[src/rtl/alu_result_sel_if.sv]
// Handshake and data bundle between the ALU functional units,
// the request source and the result consumer of alu_result_sel.
interface alu_result_sel_if #(
    parameter int WIDTH  = 8,
    parameter int NUM_IN = 8,
    parameter int SEL_W  = 3
);
    logic                    op_valid;
    logic                    op_ready;
    logic [SEL_W-1:0]        op_sel;
    logic [NUM_IN*WIDTH-1:0] in_data;
    logic [NUM_IN-1:0]       in_done;
    logic                    out_valid;
    logic                    out_ready;
    logic [WIDTH-1:0]        out_data;
    logic [SEL_W-1:0]        out_sel;
    logic                    out_zero;
    logic                    out_err;
    logic                    busy;

    modport master (
        output op_valid, op_sel, in_data, in_done, out_ready,
        input  op_ready, out_valid, out_data, out_sel,
        input  out_zero, out_err, busy
    );

    modport slave (
        input  op_valid, op_sel, in_data, in_done, out_ready,
        output op_ready, out_valid, out_data, out_sel,
        output out_zero, out_err, busy
    );
endinterface

[src/rtl/alu_result_sel.sv]
// Registered ALU result selector: accepts a unit select, waits for that
// unit's done strobe (or a timeout), then holds the result until consumed.
module alu_result_sel #(
    parameter int WIDTH   = 8,
    parameter int NUM_IN  = 8,
    parameter int SEL_W   = 3,
    parameter int TIMEOUT = 15
) (
    input logic clk,
    input logic rst,
    alu_result_sel_if.slave bus
);
    localparam int CW = $clog2(TIMEOUT + 1);

    typedef enum logic [1:0] {IDLE, WAIT, HOLD} state_e;

    state_e           state_q, state_d;
    logic [SEL_W-1:0] sel_q, sel_d;
    logic [SEL_W-1:0] osel_q, osel_d;
    logic [CW-1:0]    cnt_q, cnt_d, cnt_inc;
    logic [WIDTH-1:0] data_q, data_d, slice;
    logic             zero_q, zero_d;
    logic             err_q, err_d;
    logic             ready_q, valid_q, busy_q;
    logic             accept, illegal, done_sel, expired;

    assign accept  = bus.op_valid && (state_q == IDLE);
    assign illegal = int'(bus.op_sel) >= NUM_IN;
    assign cnt_inc = cnt_q + CW'(1);
    assign expired = (cnt_inc == CW'(TIMEOUT));

    // Only the latched channel is looked at; other strobes are ignored.
    always_comb begin
        slice    = '0;
        done_sel = 1'b0;
        for (int k = 0; k < NUM_IN; k++) begin
            if (sel_q == SEL_W'(k)) begin
                slice    = bus.in_data[k*WIDTH +: WIDTH];
                done_sel = bus.in_done[k];
            end
        end
    end

    always_ff @(posedge clk or posedge rst) begin
        if (rst) begin
            state_q <= IDLE;
            sel_q   <= '0;
            osel_q  <= '0;
            cnt_q   <= '0;
            data_q  <= '0;
            zero_q  <= 1'b0;
            err_q   <= 1'b0;
            ready_q <= 1'b1;
            valid_q <= 1'b0;
            busy_q  <= 1'b0;
        end else begin
            state_q <= state_d;
            sel_q   <= sel_d;
            osel_q  <= osel_d;
            cnt_q   <= cnt_d;
            data_q  <= data_d;
            zero_q  <= zero_d;
            err_q   <= err_d;
            ready_q <= (state_d == IDLE);
            valid_q <= (state_d == HOLD);
            busy_q  <= (state_d != IDLE);
        end
    end

    // Done has priority over an expiring counter in the same cycle.
    always_comb begin
        state_d = state_q;
        unique case (state_q)
            IDLE: if (accept) state_d = illegal ? HOLD : WAIT;
            WAIT: if (done_sel || expired) state_d = HOLD;
            HOLD: if (bus.out_ready) state_d = IDLE;
            default: state_d = IDLE;
        endcase
    end

    always_comb begin
        sel_d  = sel_q;
        osel_d = osel_q;
        cnt_d  = cnt_q;
        data_d = data_q;
        zero_d = zero_q;
        err_d  = err_q;
        unique case (state_q)
            IDLE: begin
                if (accept) begin
                    sel_d = bus.op_sel;
                    cnt_d = '0;
                    if (illegal) begin
                        osel_d = bus.op_sel;
                        data_d = '0;
                        zero_d = 1'b0;
                        err_d  = 1'b1;
                    end
                end
            end
            WAIT: begin
                if (done_sel) begin
                    osel_d = sel_q;
                    data_d = slice;
                    zero_d = (slice == '0);
                    err_d  = 1'b0;
                end else begin
                    cnt_d = cnt_inc;
                    if (expired) begin
                        osel_d = sel_q;
                        data_d = '0;
                        zero_d = 1'b0;
                        err_d  = 1'b1;
                    end
                end
            end
            default: ;
        endcase
    end

    assign bus.op_ready  = ready_q;
    assign bus.out_valid = valid_q;
    assign bus.out_data  = data_q;
    assign bus.out_sel   = osel_q;
    assign bus.out_zero  = zero_q;
    assign bus.out_err   = err_q;
    assign bus.busy      = busy_q;
endmodule

[src/flat_wrapper.sv]
// flat-port wrapper written by rule: the top's interface ports become plain ports
module alu_result_sel_flat 
#(
    parameter int WIDTH   = 8,
    parameter int NUM_IN  = 8,
    parameter int SEL_W   = 3,
    parameter int TIMEOUT = 15
)
  (clk, rst, bus_op_valid, bus_op_sel, bus_in_data, bus_in_done, bus_out_ready, bus_op_ready, bus_out_valid, bus_out_data, bus_out_sel, bus_out_zero, bus_out_err, bus_busy);
  alu_result_sel_if #(.WIDTH(WIDTH), .NUM_IN(NUM_IN), .SEL_W(SEL_W)) bus_i ();
  input logic clk;
  input logic rst;
  input wire logic [$bits(bus_i.op_valid)-1:0] bus_op_valid;
  input wire logic [$bits(bus_i.op_sel)-1:0] bus_op_sel;
  input wire logic [$bits(bus_i.in_data)-1:0] bus_in_data;
  input wire logic [$bits(bus_i.in_done)-1:0] bus_in_done;
  input wire logic [$bits(bus_i.out_ready)-1:0] bus_out_ready;
  output wire logic [$bits(bus_i.op_ready)-1:0] bus_op_ready;
  output wire logic [$bits(bus_i.out_valid)-1:0] bus_out_valid;
  output wire logic [$bits(bus_i.out_data)-1:0] bus_out_data;
  output wire logic [$bits(bus_i.out_sel)-1:0] bus_out_sel;
  output wire logic [$bits(bus_i.out_zero)-1:0] bus_out_zero;
  output wire logic [$bits(bus_i.out_err)-1:0] bus_out_err;
  output wire logic [$bits(bus_i.busy)-1:0] bus_busy;
  assign bus_i.op_valid = bus_op_valid;
  assign bus_i.op_sel = bus_op_sel;
  assign bus_i.in_data = bus_in_data;
  assign bus_i.in_done = bus_in_done;
  assign bus_i.out_ready = bus_out_ready;
  assign bus_op_ready = bus_i.op_ready;
  assign bus_out_valid = bus_i.out_valid;
  assign bus_out_data = bus_i.out_data;
  assign bus_out_sel = bus_i.out_sel;
  assign bus_out_zero = bus_i.out_zero;
  assign bus_out_err = bus_i.out_err;
  assign bus_busy = bus_i.busy;
  alu_result_sel #(.WIDTH(WIDTH), .NUM_IN(NUM_IN), .SEL_W(SEL_W), .TIMEOUT(TIMEOUT)) u_core (.clk(clk), .rst(rst), .bus(bus_i));
endmodule
[config.mk]
export PLATFORM = ihp-sg13g2
export DESIGN_NAME = alu_result_sel_flat
export DESIGN_NICKNAME = d
export VERILOG_FILES = /design/src/rtl/alu_result_sel_if.sv /design/src/rtl/alu_result_sel.sv /design/src/flat_wrapper.sv
export SDC_FILE = /design/constraint.sdc
export NUM_CORES = 1
export LEC_CHECK = 0
export ABC_AREA = 1
export BUFFER_PORTS_ARGS = -buffer_cell sg13g2_buf_2
export CORE_MARGIN = 25
export CORE_UTILIZATION = 38
export DETAILED_ROUTE_END_ITERATION = 10
export GPL_TIMING_DRIVEN = 0
export PLACE_DENSITY = 0.75
export SYNTH_ARGS = -nofsm -noshare
export SYNTH_HDL_FRONTEND = slang
export SYNTH_SLANG_ARGS = --single-unit
[constraint.sdc]
create_clock -name clk -period 2.44 [get_ports clk]
set_clock_uncertainty 0.15 [all_clocks]
set_input_delay 0.244 -clock clk [delete_from_list [all_inputs] [get_ports clk]]
set_output_delay 0.244 -clock clk [all_outputs]
set_load 0.02 [all_outputs]
==> Word level (Yosys, flattened, before mapping) <==
Index checks and enable logic that the tools add are counted.
{ "word_totals": {"ff_bits": 25, "latchBits": 0, "ram_bits": 0, "romBits": 0, "input_bits": 79, "output_inout_bits": 16, "elab_cells": 67, "n_memories": 0} }
{ "op_classes": {"add_sub_neg": 1, "mul": 0, "n_div": 0, "magnitude_cmp": 0, "eq_ne": 13, "shifts": 0, "n_mux": 31, "bitwise_logic": 0, "n_reduce_logical": 12} }
{ "op_table": {"columns": ["op", "count"], "rows": [
  ["two-way mux 8 bit", 10],
  ["== test 3 bit, second input constant", 4],
  ["two-way mux 1 bit", 12],
  ["logical NOT 8 bit", 1],
  ["two-way mux 4 bit", 2],
  ["case mux 4 bit (2 select lines)", 1],
  ["== test 3 x 2 -> 1 bit, second input constant", 2],
  ["two-way mux 2 bit", 3],
  ["two-way mux 3 bit", 2],
  ["case mux 2 bit (3 select lines)", 1],
  ["nonzero test 2 bit", 3],
  ["adder 4 x 1 -> 4 bit, second input constant", 1],
  ["== test 2 bit, second input constant", 2],
  ["== test 4 bit, second input constant", 1],
  ["logical NOT 2 bit", 2],
  ["AND reduction 2 bit", 2],
  ["== test 3 x 1 -> 1 bit, second input constant", 1],
  ["logical NOT 3 bit", 1],
  ["AND reduction 3 bit", 1],
  ["== test 2 x 1 -> 1 bit, second input constant", 1],
  ["!= test 2 x 1 -> 1 bit, second input constant", 1],
  ["!= test 2 bit, second input constant", 1],
  ["logical AND 1 bit", 1],
  ["logical OR 1 bit", 1]
]} }

==> Logic depth before layout (Yosys ltp) <==
Gate-level depths: netlist of the first run.
{ "logic_depth": {"word_depth": 13, "depth_mapped": 12, "ltp_nobuf": 11} }

==> Least setup slack after synthesis of the first run <==
OpenSTA, ideal clock, no wires.
{ "synth_timing": {"path_type": "reg2reg", "from": "reg u_core.sel_q[2]", "to": "reg u_core.cnt_q[0]", "arrival_ns": 0.914, "t_required_ns": 2.171, "path_slack_ns": 1.257, "path_stages_with_launch": 10, "path_buffers": 1, "synth_period_minus_slack_ns": 1.183, "cell_sequence": "dfrbpq_1 > buf_8 > nor3_2 > nand2_2 > nand2_2 > nor2_2 > nand2_2 > nor2_2 > nor2_2 > mux2_1"} }
{ "synth_between": {"elab_chain_cells": 11, "word_cells_on_any_way": 18, "cone_classes": "eq/ne (8); mux (8); reduce/logical (2)"} }
{ "synth_rtl": {"columns": ["element", "line_no", "source"], "rows": [
  ["from (decl)", "alu_result_sel.sv:18", "logic [SEL_W-1:0] sel_q, sel_d;"],
  ["from (signal assigned)", "alu_result_sel.sv:58", "sel_q <= sel_d;"],
  ["logical NOT 3 bit", "alu_result_sel.sv:37", "if (sel_q == SEL_W'(k)) begin"],
  ["two-way mux 1 bit (7 in series)", "alu_result_sel.sv:37", null],
  ["two-way mux 1 bit (*)", "alu_result_sel.sv:37", null],
  ["!= test 2 bit (no source line) (*)", null, null],
  ["AND reduction 3 bit (no source line) (*)", null, null],
  ["to (signal assigned)", "alu_result_sel.sv:60", "cnt_q <= cnt_d;"],
  ["to (decl)", "alu_result_sel.sv:20", "logic [CW-1:0] cnt_q, cnt_d, cnt_inc;"]
]} }
Every way passes the cells marked *; elsewhere a longest branch is shown, timed or not.
A chain may end at the register's enable or synchronous reset.

==> Worst setup path in the final report of the first run <==
{ "layout_timing": {"from": "reg u_core.sel_q[2]", "to": "reg u_core.osel_q[1], in the netlist u_core.bus.out_sel[1]"} }
{ "layout_between": {"elab_chain_cells": 11, "word_cells_on_any_way": 19, "cone_classes": "eq/ne (7); mux (9); reduce/logical (3)"} }
{ "layout_rtl": {"columns": ["element", "line_no", "source"], "rows": [
  ["logical NOT 3 bit", "alu_result_sel.sv:37", null],
  ["two-way mux 1 bit (7 in series)", "alu_result_sel.sv:37", null],
  ["two-way mux 1 bit (*)", "alu_result_sel.sv:37", null],
  ["nonzero test 2 bit (no source line)", null, null],
  ["AND reduction 2 bit (no source line)", null, null],
  ["to (signal assigned)", "alu_result_sel.sv:59", "osel_q <= osel_d;"],
  ["to (decl)", "alu_result_sel.sv:19", "logic [SEL_W-1:0] osel_q, osel_d;"]
]} }
Marks and branches as above.

==> flow_summary_export.csv, run 1 <==
group,metric,value,unit
run_status,status,"completed",
timing,setup_tns,0,ns
clocking,ctsResizeCount,0,
die,coreArea,7890,sq um
yosys,synth_xor_area_share,0.457,%
yosys,yosys-mux-area-fraction,0.571,%
routing,wl_per_cell,24.2,um
die,die_x,141,um
yosys,synth_area_leaders,"dfrbpq_1, nand2_1, nand3_1",
critical_path,criticalPathCategory,"flop to flop",
layout,fill_cells,485,
routing,drtPass1Iterations,4,
place,dp_hpwl,7720,um
flow_run,maxCapViolations,0,
yosys,yosys_warnings,1,
timing,rsz0062_at_grt,"no",
critical_path,reg2reg_depth,11,
die,die_h,141,um
clocking,htree_levels,2,
timing,period_needed,1.72,ns
critical_path,critPathLaunchType,"flop",
timing,slew_headroom,86.8,%
layout,fin_cells,373,
routing,drcViolationCount,0,
yosys,synth_simple_gate_area_share,46.7,%
die,fp-row-count,23,
layout,multi_input_area,1740,sq um
global_route,grt_pass1_wl,13100,um
timing,setup_violations,0,
routing,drt-total-wl,9010,um
global_route,grt_overflow,0,
yosys,ys_seq_area_share,37.0,%
yosys,netlist_area,3180,sq um
place,dpl-instance-area,4100,sq um
timing,hold_ws,0.0809,ns
yosys,synth_compound_area_share,7.07,%
critical_path,arrival,1.64,ns
die,io_pins,95,
die,nWellTaps,0,
place,post-place-ws,0.731,ns
yosys,ys_seq_elements,24,
clocking,clkSinkCount,24,
clocking,cts_tree,"done",
timing,hold_viol_final,0,
timing,drv_fanout,0,
place,io_buffers,94,
power_and_ir_drop,vdd_drop_max,5.08,mV
power_and_ir_drop,power_density,479,nW/um^2
yosys,syn_nets,343,
critical_path,cp_common_cell,"nand2_2",
layout,areaGrowthSynthToFinish,31.4,%
timing,finalMaxSlewViolations,0,
timing,max_freq,580,MHz
clocking,cts_hold_buf,0,
place,place_inst,368,
yosys,synth_top_flop_cell,"dfrbpq_1",
layout,final_layout_size_suffix_gt1_share,34.9,%
routing,final_antenna_net_count,0,
yosys,ys_top_cells_by_count,"nand2_1, nand3_1, nor2_1",
layout,regArea,1180,sq um
power_and_ir_drop,p_leak,253,nW
clocking,clock_path_buffers,2,
place,gp_congestion,0.590,
yosys,synth_comb_area_leader,"simple AND/OR/NAND/NOR gates",
yosys,synth.most_common_cell,"nand2_1",
global_route,grt_usage,6.06,%
clocking,clock-root-buffer,"buf_4",
routing,routed-via-count,1947,
global_route,grt_start_max_net_pins,9,
die,die-area,20000,sq um
timing,worst_pin_slew,0.332,ns
layout,post-route-util,53.0,%
global_route,antenna_found_initial,0,
clocking,cts_made_buffers,5,
yosys,yosysTopAreaCell,"dfrbpq_1",
routing,vias_per_cell,5.22,
routing,drt_iter0_markers,83,
critical_path,slowest_stage,"nor3_2",
timing,fin_ws,0.715,ns
global_route,grt_pass1_vias,1933,
yosys,syn_inst,264,
layout,antennaDiodeCount,0,
timing,min_period_over_period,70.7,%
power_and_ir_drop,p_total,2.00,mW
die,start_util,40.3,%
critical_path,cp_cell_sequence,"buf_8, buf_1, nor3_2, nand2_2, nand2_2, nor2_2, nand3_1, nand2_2, buf_4, buf_1, o21ai_1",
clocking,post_cts.repair.setup_buffers,0,
yosys,synth_top_area_share,37.0,%
layout,final_nets,454,
hold_path,hp-class,"input port to flop",
yosys,ys_types,24,
critical_path,required,2.35,ns
critical_path,max_stage_delay,0.33,ns
clocking,clock_latency,0.19,ns
critical_path,worstSetupEndpointType,"flop",
clocking,clk_pin_slew,0.04,ns
hold_path,hold_depth,3,
critical_path,worst-path-max-fanout,8,
yosys,avgSynthCellArea,12.0,sq um
layout,design_area,4180,sq um
[area by class of cell]
class | instances | area share [%]
flip-flops and latches | 24 | 28.1
clock buffers | 5 | 1.74
multi-input cells | 208 | 41.7
inverters | 25 | 3.65
plain buffers | 7 | 2.61
repair buffers | 104 | 22.2
[critical path, delay by kind of cell (launching register included)]
family | cells | cell delay [ns]
buffers and inverters | 4 | 0.50
flip-flops | 1 | 0.20
AND/OR/NAND/NOR | 6 | 0.65
AO/OA/AOI/OAI | 1 | 0.10
[power by group]
part           internal (mW)  switching (mW)
Clock                 0.0755          0.0800
Sequential             0.765          0.0547
Combinational          0.390           0.633
Total                   1.23           0.768
[worst paths after layout]
path / start / to / slack, ns
worst max register to register: u_core.sel_q[2]$_DFFE_PP0P_ / u_core.bus.out_sel[1]$_DFFE_PP0P_ / 0.72
worst min-delay path: bus_op_sel[1] / u_core.sel_q[1]$_DFFE_PP0P_ / 0.08
worst min register to register: u_core.bus.out_err$_DFFE_PP0P_ / u_core.bus.out_err$_DFFE_PP0P_ / 0.14
max in group asynchronous: rst / u_core.bus.out_data[1]$_DFFE_PP0P_ / 1.39
worst max-delay path: u_core.sel_q[2]$_DFFE_PP0P_ / u_core.bus.out_sel[1]$_DFFE_PP0P_ / 0.72
min in group asynchronous: rst / u_core.cnt_q[2]$_DFFE_PP0P_ / 0.26
[layer usage]
layer	up-vias	routed length [um]	track usage, %
Metal2	854	4810	15.3
Metal1	1071	-	-
Metal3	22	4020	9.64
Metal5	-	0	0
Metal4	0	179	0
[kinds of logic (layout without fill, tap and decap cells)]
logic type,after synthesis,count (layout)
AND/OR/NAND/NOR,182,182
buffers and inverters,32,141
AO/OA/AOI/OAI,24,24
flip-flops,24,24
XOR/XNOR,1,1
multiplexers,1,1
[cell usage in the layout (no fill, tap or decap)]
cell type | netlist | routed
nand4_1 | 1 | 1
nor3_2 | 4 | 4
o21ai_1 | 16 | 16
buf_8 | 3 | 3
nand2b_1 | 1 | 1
nor2b_1 | 1 | 1
buf_2 | 1 | 95
nor2_2 | 6 | 6
mux2_1 | 1 | 1
a22oi_1 | 4 | 4
nor2_1 | 26 | 26
dfrbpq_1 | 24 | 24
nand3_1 | 26 | 26
inv_2 | 3 | 3
a21oi_1 | 4 | 4
inv_1 | 20 | 20
nor3_1 | 4 | 4
buf_4 | 1 | 6
xnor2_1 | 1 | 1
nor2b_2 | 2 | 2
inv_4 | 2 | 2
buf_1 | 2 | 12
nand2_2 | 9 | 9
nand2_1 | 102 | 102
[state kept, by name, indices dropped and copies added (netlist names)]
name                 count
u_core.state_q           2
u_core.sel_q             3
u_core.bus.out_zero      1
u_core.bus.op_ready      1
u_core.bus.out_data      8
u_core.bus.out_sel       3
u_core.bus.out_err       1
u_core.bus.busy          1
u_core.cnt_q             4
(Power assumes the default switching activity.)
==> run 2, diff against run 1 <==
==> constraint.sdc (replaced) <==
create_clock -name clk -period 1.7 [get_ports clk]
set_clock_uncertainty 0.15 [all_clocks]
set_input_delay 0.17 -clock clk [delete_from_list [all_inputs] [get_ports clk]]
set_output_delay 0.17 -clock clk [all_outputs]
set_load 0.02 [all_outputs]
==> flow_summary_export.csv, run 2 (synthesis results as in run 1) <==
group,metric,value,unit
timing,fin_ws,0.177,ns
critical_path,r2r-end,"u_core.bus.out_err$_DFFE_PP0P_",
hold_path,hp-class,"input port to flop",
global_route,grt_usage,6.11,%
power_and_ir_drop,vdd_drop_max,7.32,mV
global_route,grt_start_max_net_pins,9,
layout,antennaDiodeCount,0,
critical_path,cp_top_family,"buffers and inverters",
routing,drtPass1Iterations,4,
layout,fill_cells,483,
critical_path,worst-path-max-fanout,8,
clocking,cts_tree,"done",
critical_path,worstReg2RegStart,"u_core.sel_q[2]$_DFFE_PP0P_",
clocking,clock-root-buffer,"buf_4",
layout,multi_input_area,1740,sq um
hold_path,whs_endpoint,"u_core.sel_q[0]$_DFFE_PP0P_",
critical_path,reg2reg_depth,12,
critical_path,cp_common_cell,"nand2_1",
critical_path,slowest_stage,"dfrbpq_1",
place,io_buffers,94,
routing,drt_iter0_markers,90,
critical_path,cp.buffers_inverters,5,
clocking,clkSinkCount,24,
timing,max_freq,657,MHz
critical_path,crit_start,"u_core.sel_q[2]$_DFFE_PP0P_",
critical_path,max_stage_delay,0.22,ns
die,die_h,141,um
clocking,clock_path_buffers,2,
place,gp_congestion,0.590,
critical_path,critPathLaunchType,"flop",
global_route,antenna_found_initial,0,
global_route,grt_pass1_wl,13200,um
die,die-area,20000,sq um
critical_path,arrival,1.44,ns
die,fp-row-count,23,
timing,setup_violations,0,
layout,final_nets,457,
routing,drcViolationCount,0,
global_route,grt_util_metal4,0.140,%
power_and_ir_drop,power_density,683,nW/um^2
global_route,use_metal2,15.2,%
power_and_ir_drop,p_total,2.87,mW
place,post-place-ws,-0.00916,ns
die,nWellTaps,0,
layout,regArea,1180,sq um
clocking,clk_pin_slew,0.04,ns
critical_path,worstSetupEndpointType,"flop",
critical_path,r2r_setup_slack,0.18,ns
layout,layout.cells.most_common,"nand2_1",
critical_path,required,1.61,ns
clocking,cts_made_buffers,5,
timing,min_period_over_period,89.6,%
hold_path,hold_depth,3,
timing,worst_pin_slew,0.300,ns
layout,areaGrowthSynthToFinish,32.5,%
place,place_inst,368,
layout,layout_common_cells,"nand2_1, buf_2, nand3_1, nor2_1, dfrbpq_1",
critical_path,cp_cell_sequence,"buf_8, buf_2, nor3_1, inv_1, nand2_1, nor2_2, nand3_1, nand2_2, buf_4, buf_1, nand2_1, o21ai_1",
global_route,busiest_layer,"Metal2",
flow_run,maxCapViolations,0,
timing,drv_fanout,0,
timing,period_needed,1.52,ns
timing,finalMaxSlewViolations,0,
layout,fin_cells,376,
routing,vias_per_cell,5.20,
run_status,status,"completed",
clocking,htree_levels,2,
routing,wl_per_cell,24.1,um
layout,final_layout_size_suffix_gt1_share,35.1,%
place,dp_hpwl,7720,um
power_and_ir_drop,p_leak,252,nW
hold_path,min_from,"bus_op_sel[0]",
die,coreArea,7890,sq um
global_route,use_metal3,9.74,%
timing,hold_viol_final,0,
die,die_x,141,um
critical_path,criticalPathCategory,"flop to flop",
die,start_util,40.3,%
global_route,grt_overflow,0,
routing,drt-total-wl,9060,um
layout,largest_reg_flops,8,
timing,slew_headroom,88.0,%
global_route,grt_pass1_vias,1946,
die,io_pins,95,
routing,final_antenna_net_count,0,
clocking,clock_latency,0.19,ns
timing,rsz0062_at_grt,"no",
routing,routed-via-count,1957,
timing,setup_tns,0,ns
-- run 2: cell types whose count changed in the layout (fill, tap and decap cells not counted) --
cell | before | now
dlygate4sd3_1 | 0 | 1
buf_2 | 95 | 97
-- run 2: worst max-delay path by stage --
stage	slack (ns)	to	cells past startpoint
floorplan	0.52	u_core.cnt_q[0]$_DFFE_PP0P_	9
detailed placement	-0.009	u_core.bus.out_sel[1]$_DFFE_PP0P_	11
CTS	0.07	u_core.bus.out_sel[0]$_DFFE_PP0P_	12
finish	0.18	u_core.bus.out_err$_DFFE_PP0P_	12
global placement	0.31	u_core.cnt_q[2]$_DFFE_PP0P_	11
global route	0.03	u_core.bus.out_sel[1]$_DFFE_PP0P_	12
-- run 2: worst min-delay path, cell delays in order --
cell	delay (ns)
buf_2	0.05
nor2_1	0.03
a21oi_1	0.03
-- run 2: stage by stage --
step / instance area (sq um) / hold WS [ns] / utilization (%)
6_report: 4210 / 0.0115 / 53.4
5_1_grt: 4210 / 0.0114 / 53.4
4_1_cts: 4190 / 0.00349 / 53.1
3_5_place_dp: 4100 / 0.133 / 52.0
3_3_place_gp: 4030 / 0.128 / 51.1
2_1_floorplan: 3180 / 0.134 / -
-- run 2: layer usage --
layer	part of all wire (%)	up-vias	wire (um)
Metal1	-	1078	-
Metal3	44	43	4000
Metal5	0	-	0
Metal4	3.1	0	284
Metal2	53	836	4780
-- run 2: what timing repair did --
item	4_1_cts	5_1_grt
setup buffers	2	0
cloned	0	0
gates resized for setup	0	2
hold buffers	0	1
hold endpoints to repair	0	1
endpoints found under the setup margin	4	5
pin swaps	2	0
-- run 2: final cells by class --
type	instances	share of cell area (%)
Multi-Input combinational cell	208	41.4
Sequential cell	24	27.9
Timing Repair Buffer	107	22.8
Inverter	25	3.62
Buffer	7	2.59
Clock buffer	5	1.72
-- run 2: report_power, final --
part	switching [mW]	internal, mW
clock network	0.115	0.108
registers	0.0784	1.10
logic	0.905	0.569
==> run 3, diff against run 2 <==
--- a/config.mk
+++ b/config.mk
@@ -7,6 +7,7 @@
 export LEC_CHECK = 0
 export ABC_AREA = 1
 export BUFFER_PORTS_ARGS = -buffer_cell sg13g2_buf_2
+export CORE_ASPECT_RATIO = 2
 export CORE_MARGIN = 25
 export CORE_UTILIZATION = 38
 export DETAILED_ROUTE_END_ITERATION = 10
==> flow_summary_export.csv, run 3 (synthesis results as in run 1) <==
group,metric,value,unit
routing,wl_metal4,425,um
layout,multi_input_area,1740,sq um
critical_path,cp.buffers_inverters,5,
clocking,clock_latency,0.19,ns
routing,drt-total-wl,9520,um
place,gp_congestion,0.587,
critical_path,cp_cell_sequence,"buf_8, buf_2, nor2b_2, buf_4, nand2_2, nand2_2, nor2_2, nand3_1, nand2_2, buf_4, buf_2, nand2_1, o21ai_1",
power_and_ir_drop,power_density,688,nW/um^2
die,io_pins,95,
die,die-area,20600,sq um
clocking,htree_levels,2,
routing,routed-via-count,1977,
flow_run,maxCapViolations,0,
critical_path,worstReg2RegStart,"u_core.sel_q[2]$_DFFE_PP0P_",
layout,fin_cells,377,
die,fp-row-count,33,
layout,layout_common_cells,"nand2_1, buf_2, nand3_1, nor2_1, dfrbpq_1",
routing,drcViolationCount,0,
routing,drtPass1Iterations,4,
layout,final_layout_size_suffix_gt1_share,35.3,%
critical_path,required,1.62,ns
global_route,antenna_found_initial,0,
layout,final_nets,458,
global_route,grt_usage,6.35,%
power_and_ir_drop,p_leak,248,nW
layout,regArea,1180,sq um
timing,min_period_over_period,93.1,%
routing,metal2_length,5300,um
clocking,clkSinkCount,24,
power_and_ir_drop,vdd_drop_max,4.57,mV
place,place_inst,368,
critical_path,reg2reg_depth,13,
place,io_buffers,94,
critical_path,cp_top_family,"simple AND/OR/NAND/NOR gates",
critical_path,slowest_stage,"dfrbpq_1",
timing,slew_headroom,87.8,%
critical_path,critPathLaunchType,"flop",
timing,hold_viol_final,0,
critical_path,worstSetupEndpointType,"flop",
die,die_h,179,um
global_route,grt_overflow,0,
critical_path,worst-path-max-fanout,8,
hold_path,whs_endpoint,"u_core.sel_q[0]$_DFFE_PP0P_",
critical_path,r2r_setup_slack,0.12,ns
global_route,grt_pass1_wl,13400,um
routing,vias_per_cell,5.24,
clocking,clk_pin_slew,0.04,ns
place,dp_hpwl,8320,um
clocking,clock-root-buffer,"buf_4",
die,die_x,115,um
critical_path,r2r-end,"u_core.bus.out_sel[0]$_DFFE_PP0P_",
hold_path,hp-class,"input port to flop",
timing,period_needed,1.58,ns
power_and_ir_drop,p_total,2.90,mW
layout,antennaDiodeCount,0,
clocking,cts_made_buffers,5,
die,start_util,39.9,%
routing,wl_metal3,3790,um
clocking,cts_hold_buf,0,
clocking,cts_tree,"done",
die,coreArea,7960,sq um
timing,hold_ws,0.00440,ns
timing,drv_fanout,0,
critical_path,max_stage_delay,0.21,ns
routing,wl_per_cell,25.2,um
clocking,clock_path_buffers,2,
routing,drt_iter0_markers,138,
critical_path,cp_common_cell,"nand2_2",
timing,finalMaxSlewViolations,0,
hold_path,min_from,"bus_op_sel[0]",
run_status,status,"completed",
global_route,grt_start_max_net_pins,9,
layout,areaGrowthSynthToFinish,32.6,%
global_route,grt_pass1_vias,1861,
timing,worst_pin_slew,0.305,ns
routing,final_antenna_net_count,0,
die,nWellTaps,0,
layout,fill_cells,535,
critical_path,arrival,1.50,ns
layout,layout.cells.most_common,"nand2_1",
timing,max_freq,632,MHz
timing,setup_violations,0,
layout,largest_reg_flops,8,
hold_path,hold_depth,3,
critical_path,criticalPathCategory,"flop to flop",
[run 3: cell count changes in the layout (fill, tap and decap cells not counted)]
| cell | previous run | this run |
|---|---|---|
| buf_1 | 12 | 13 |
| buf_4 | 6 | 7 |
| dlygate4sd3_1 | 1 | 0 |
[run 3: where the power goes]
| group | internal, mW | total [mW] | switching (mW) |
|---|---|---|---|
| sequential | 1.10 | 1.18 | 0.0775 |
| combinational | 0.581 | 1.50 | 0.923 |
| clock | 0.108 | 0.220 | 0.111 |
| total | 1.79 | 2.90 | 1.11 |
[run 3: through the flow]
step           utilization, %  setup WS (ns)  TNS [ns]  area [sq um]
2_1_floorplan               -          0.517         0          3180
3_3_place_gp             50.6          0.306         0          4030
3_5_place_dp             51.5         -0.103    -0.385          4100
4_1_cts                  52.6        0.00921         0          4190
5_1_grt                  53.0       -0.00109  -0.00109          4220
6_report                 53.0          0.117         0          4220
[run 3: timing repair]
item                       in CTS  in global routing
setup endpoints to repair       5                  6
setup buffers                   1                  3
gates resized for setup         2                  2
pin swaps                       1                  2
[run 3: layer usage]
layer | vias up | part of all wire (%) | GRT usage, %
Metal1 | 1082 | - | -
Metal3 | 43 | 40 | 9.01
Metal5 | - | 0 | 0
Metal4 | 0 | 4.5 | 0
Metal2 | 852 | 56 | 17.3
[run 3: tightest hold or removal path: stages]
cell     delay, ns
buf_2         0.05
nor2_1        0.03
a21oi_1       0.03
[run 3: worst max path at each step]
| stage | cells past startpoint | endpoint | startpoint | slack (ns) |
|---|---|---|---|---|
| floorplan | 9 | u_core.cnt_q[0]$_DFFE_PP0P_ | u_core.sel_q[2]$_DFFE_PP0P_ | 0.52 |
| global placement | 10 | u_core.cnt_q[3]$_DFFE_PP0P_ | u_core.sel_q[2]$_DFFE_PP0P_ | 0.31 |
| detailed placement | 12 | u_core.bus.out_sel[2]$_DFFE_PP0P_ | u_core.sel_q[2]$_DFFE_PP0P_ | -0.10 |
| CTS | 11 | u_core.bus.out_sel[2]$_DFFE_PP0P_ | u_core.sel_q[2]$_DFFE_PP0P_ | 0.009 |
| global route | 12 | u_core.bus.out_sel[2]$_DFFE_PP0P_ | u_core.sel_q[2]$_DFFE_PP0P_ | -0.001 |
| finish | 13 | u_core.bus.out_sel[0]$_DFFE_PP0P_ | u_core.sel_q[2]$_DFFE_PP0P_ | 0.12 |
[run 3: area by class of cell]
class                   count  area share (%)
plain buffers               7            2.58
clock buffers               5            1.72
multi-input cells         208            41.3
inverters                  25            3.61
repair buffers            108            22.9
flip-flops and latches     24            27.9
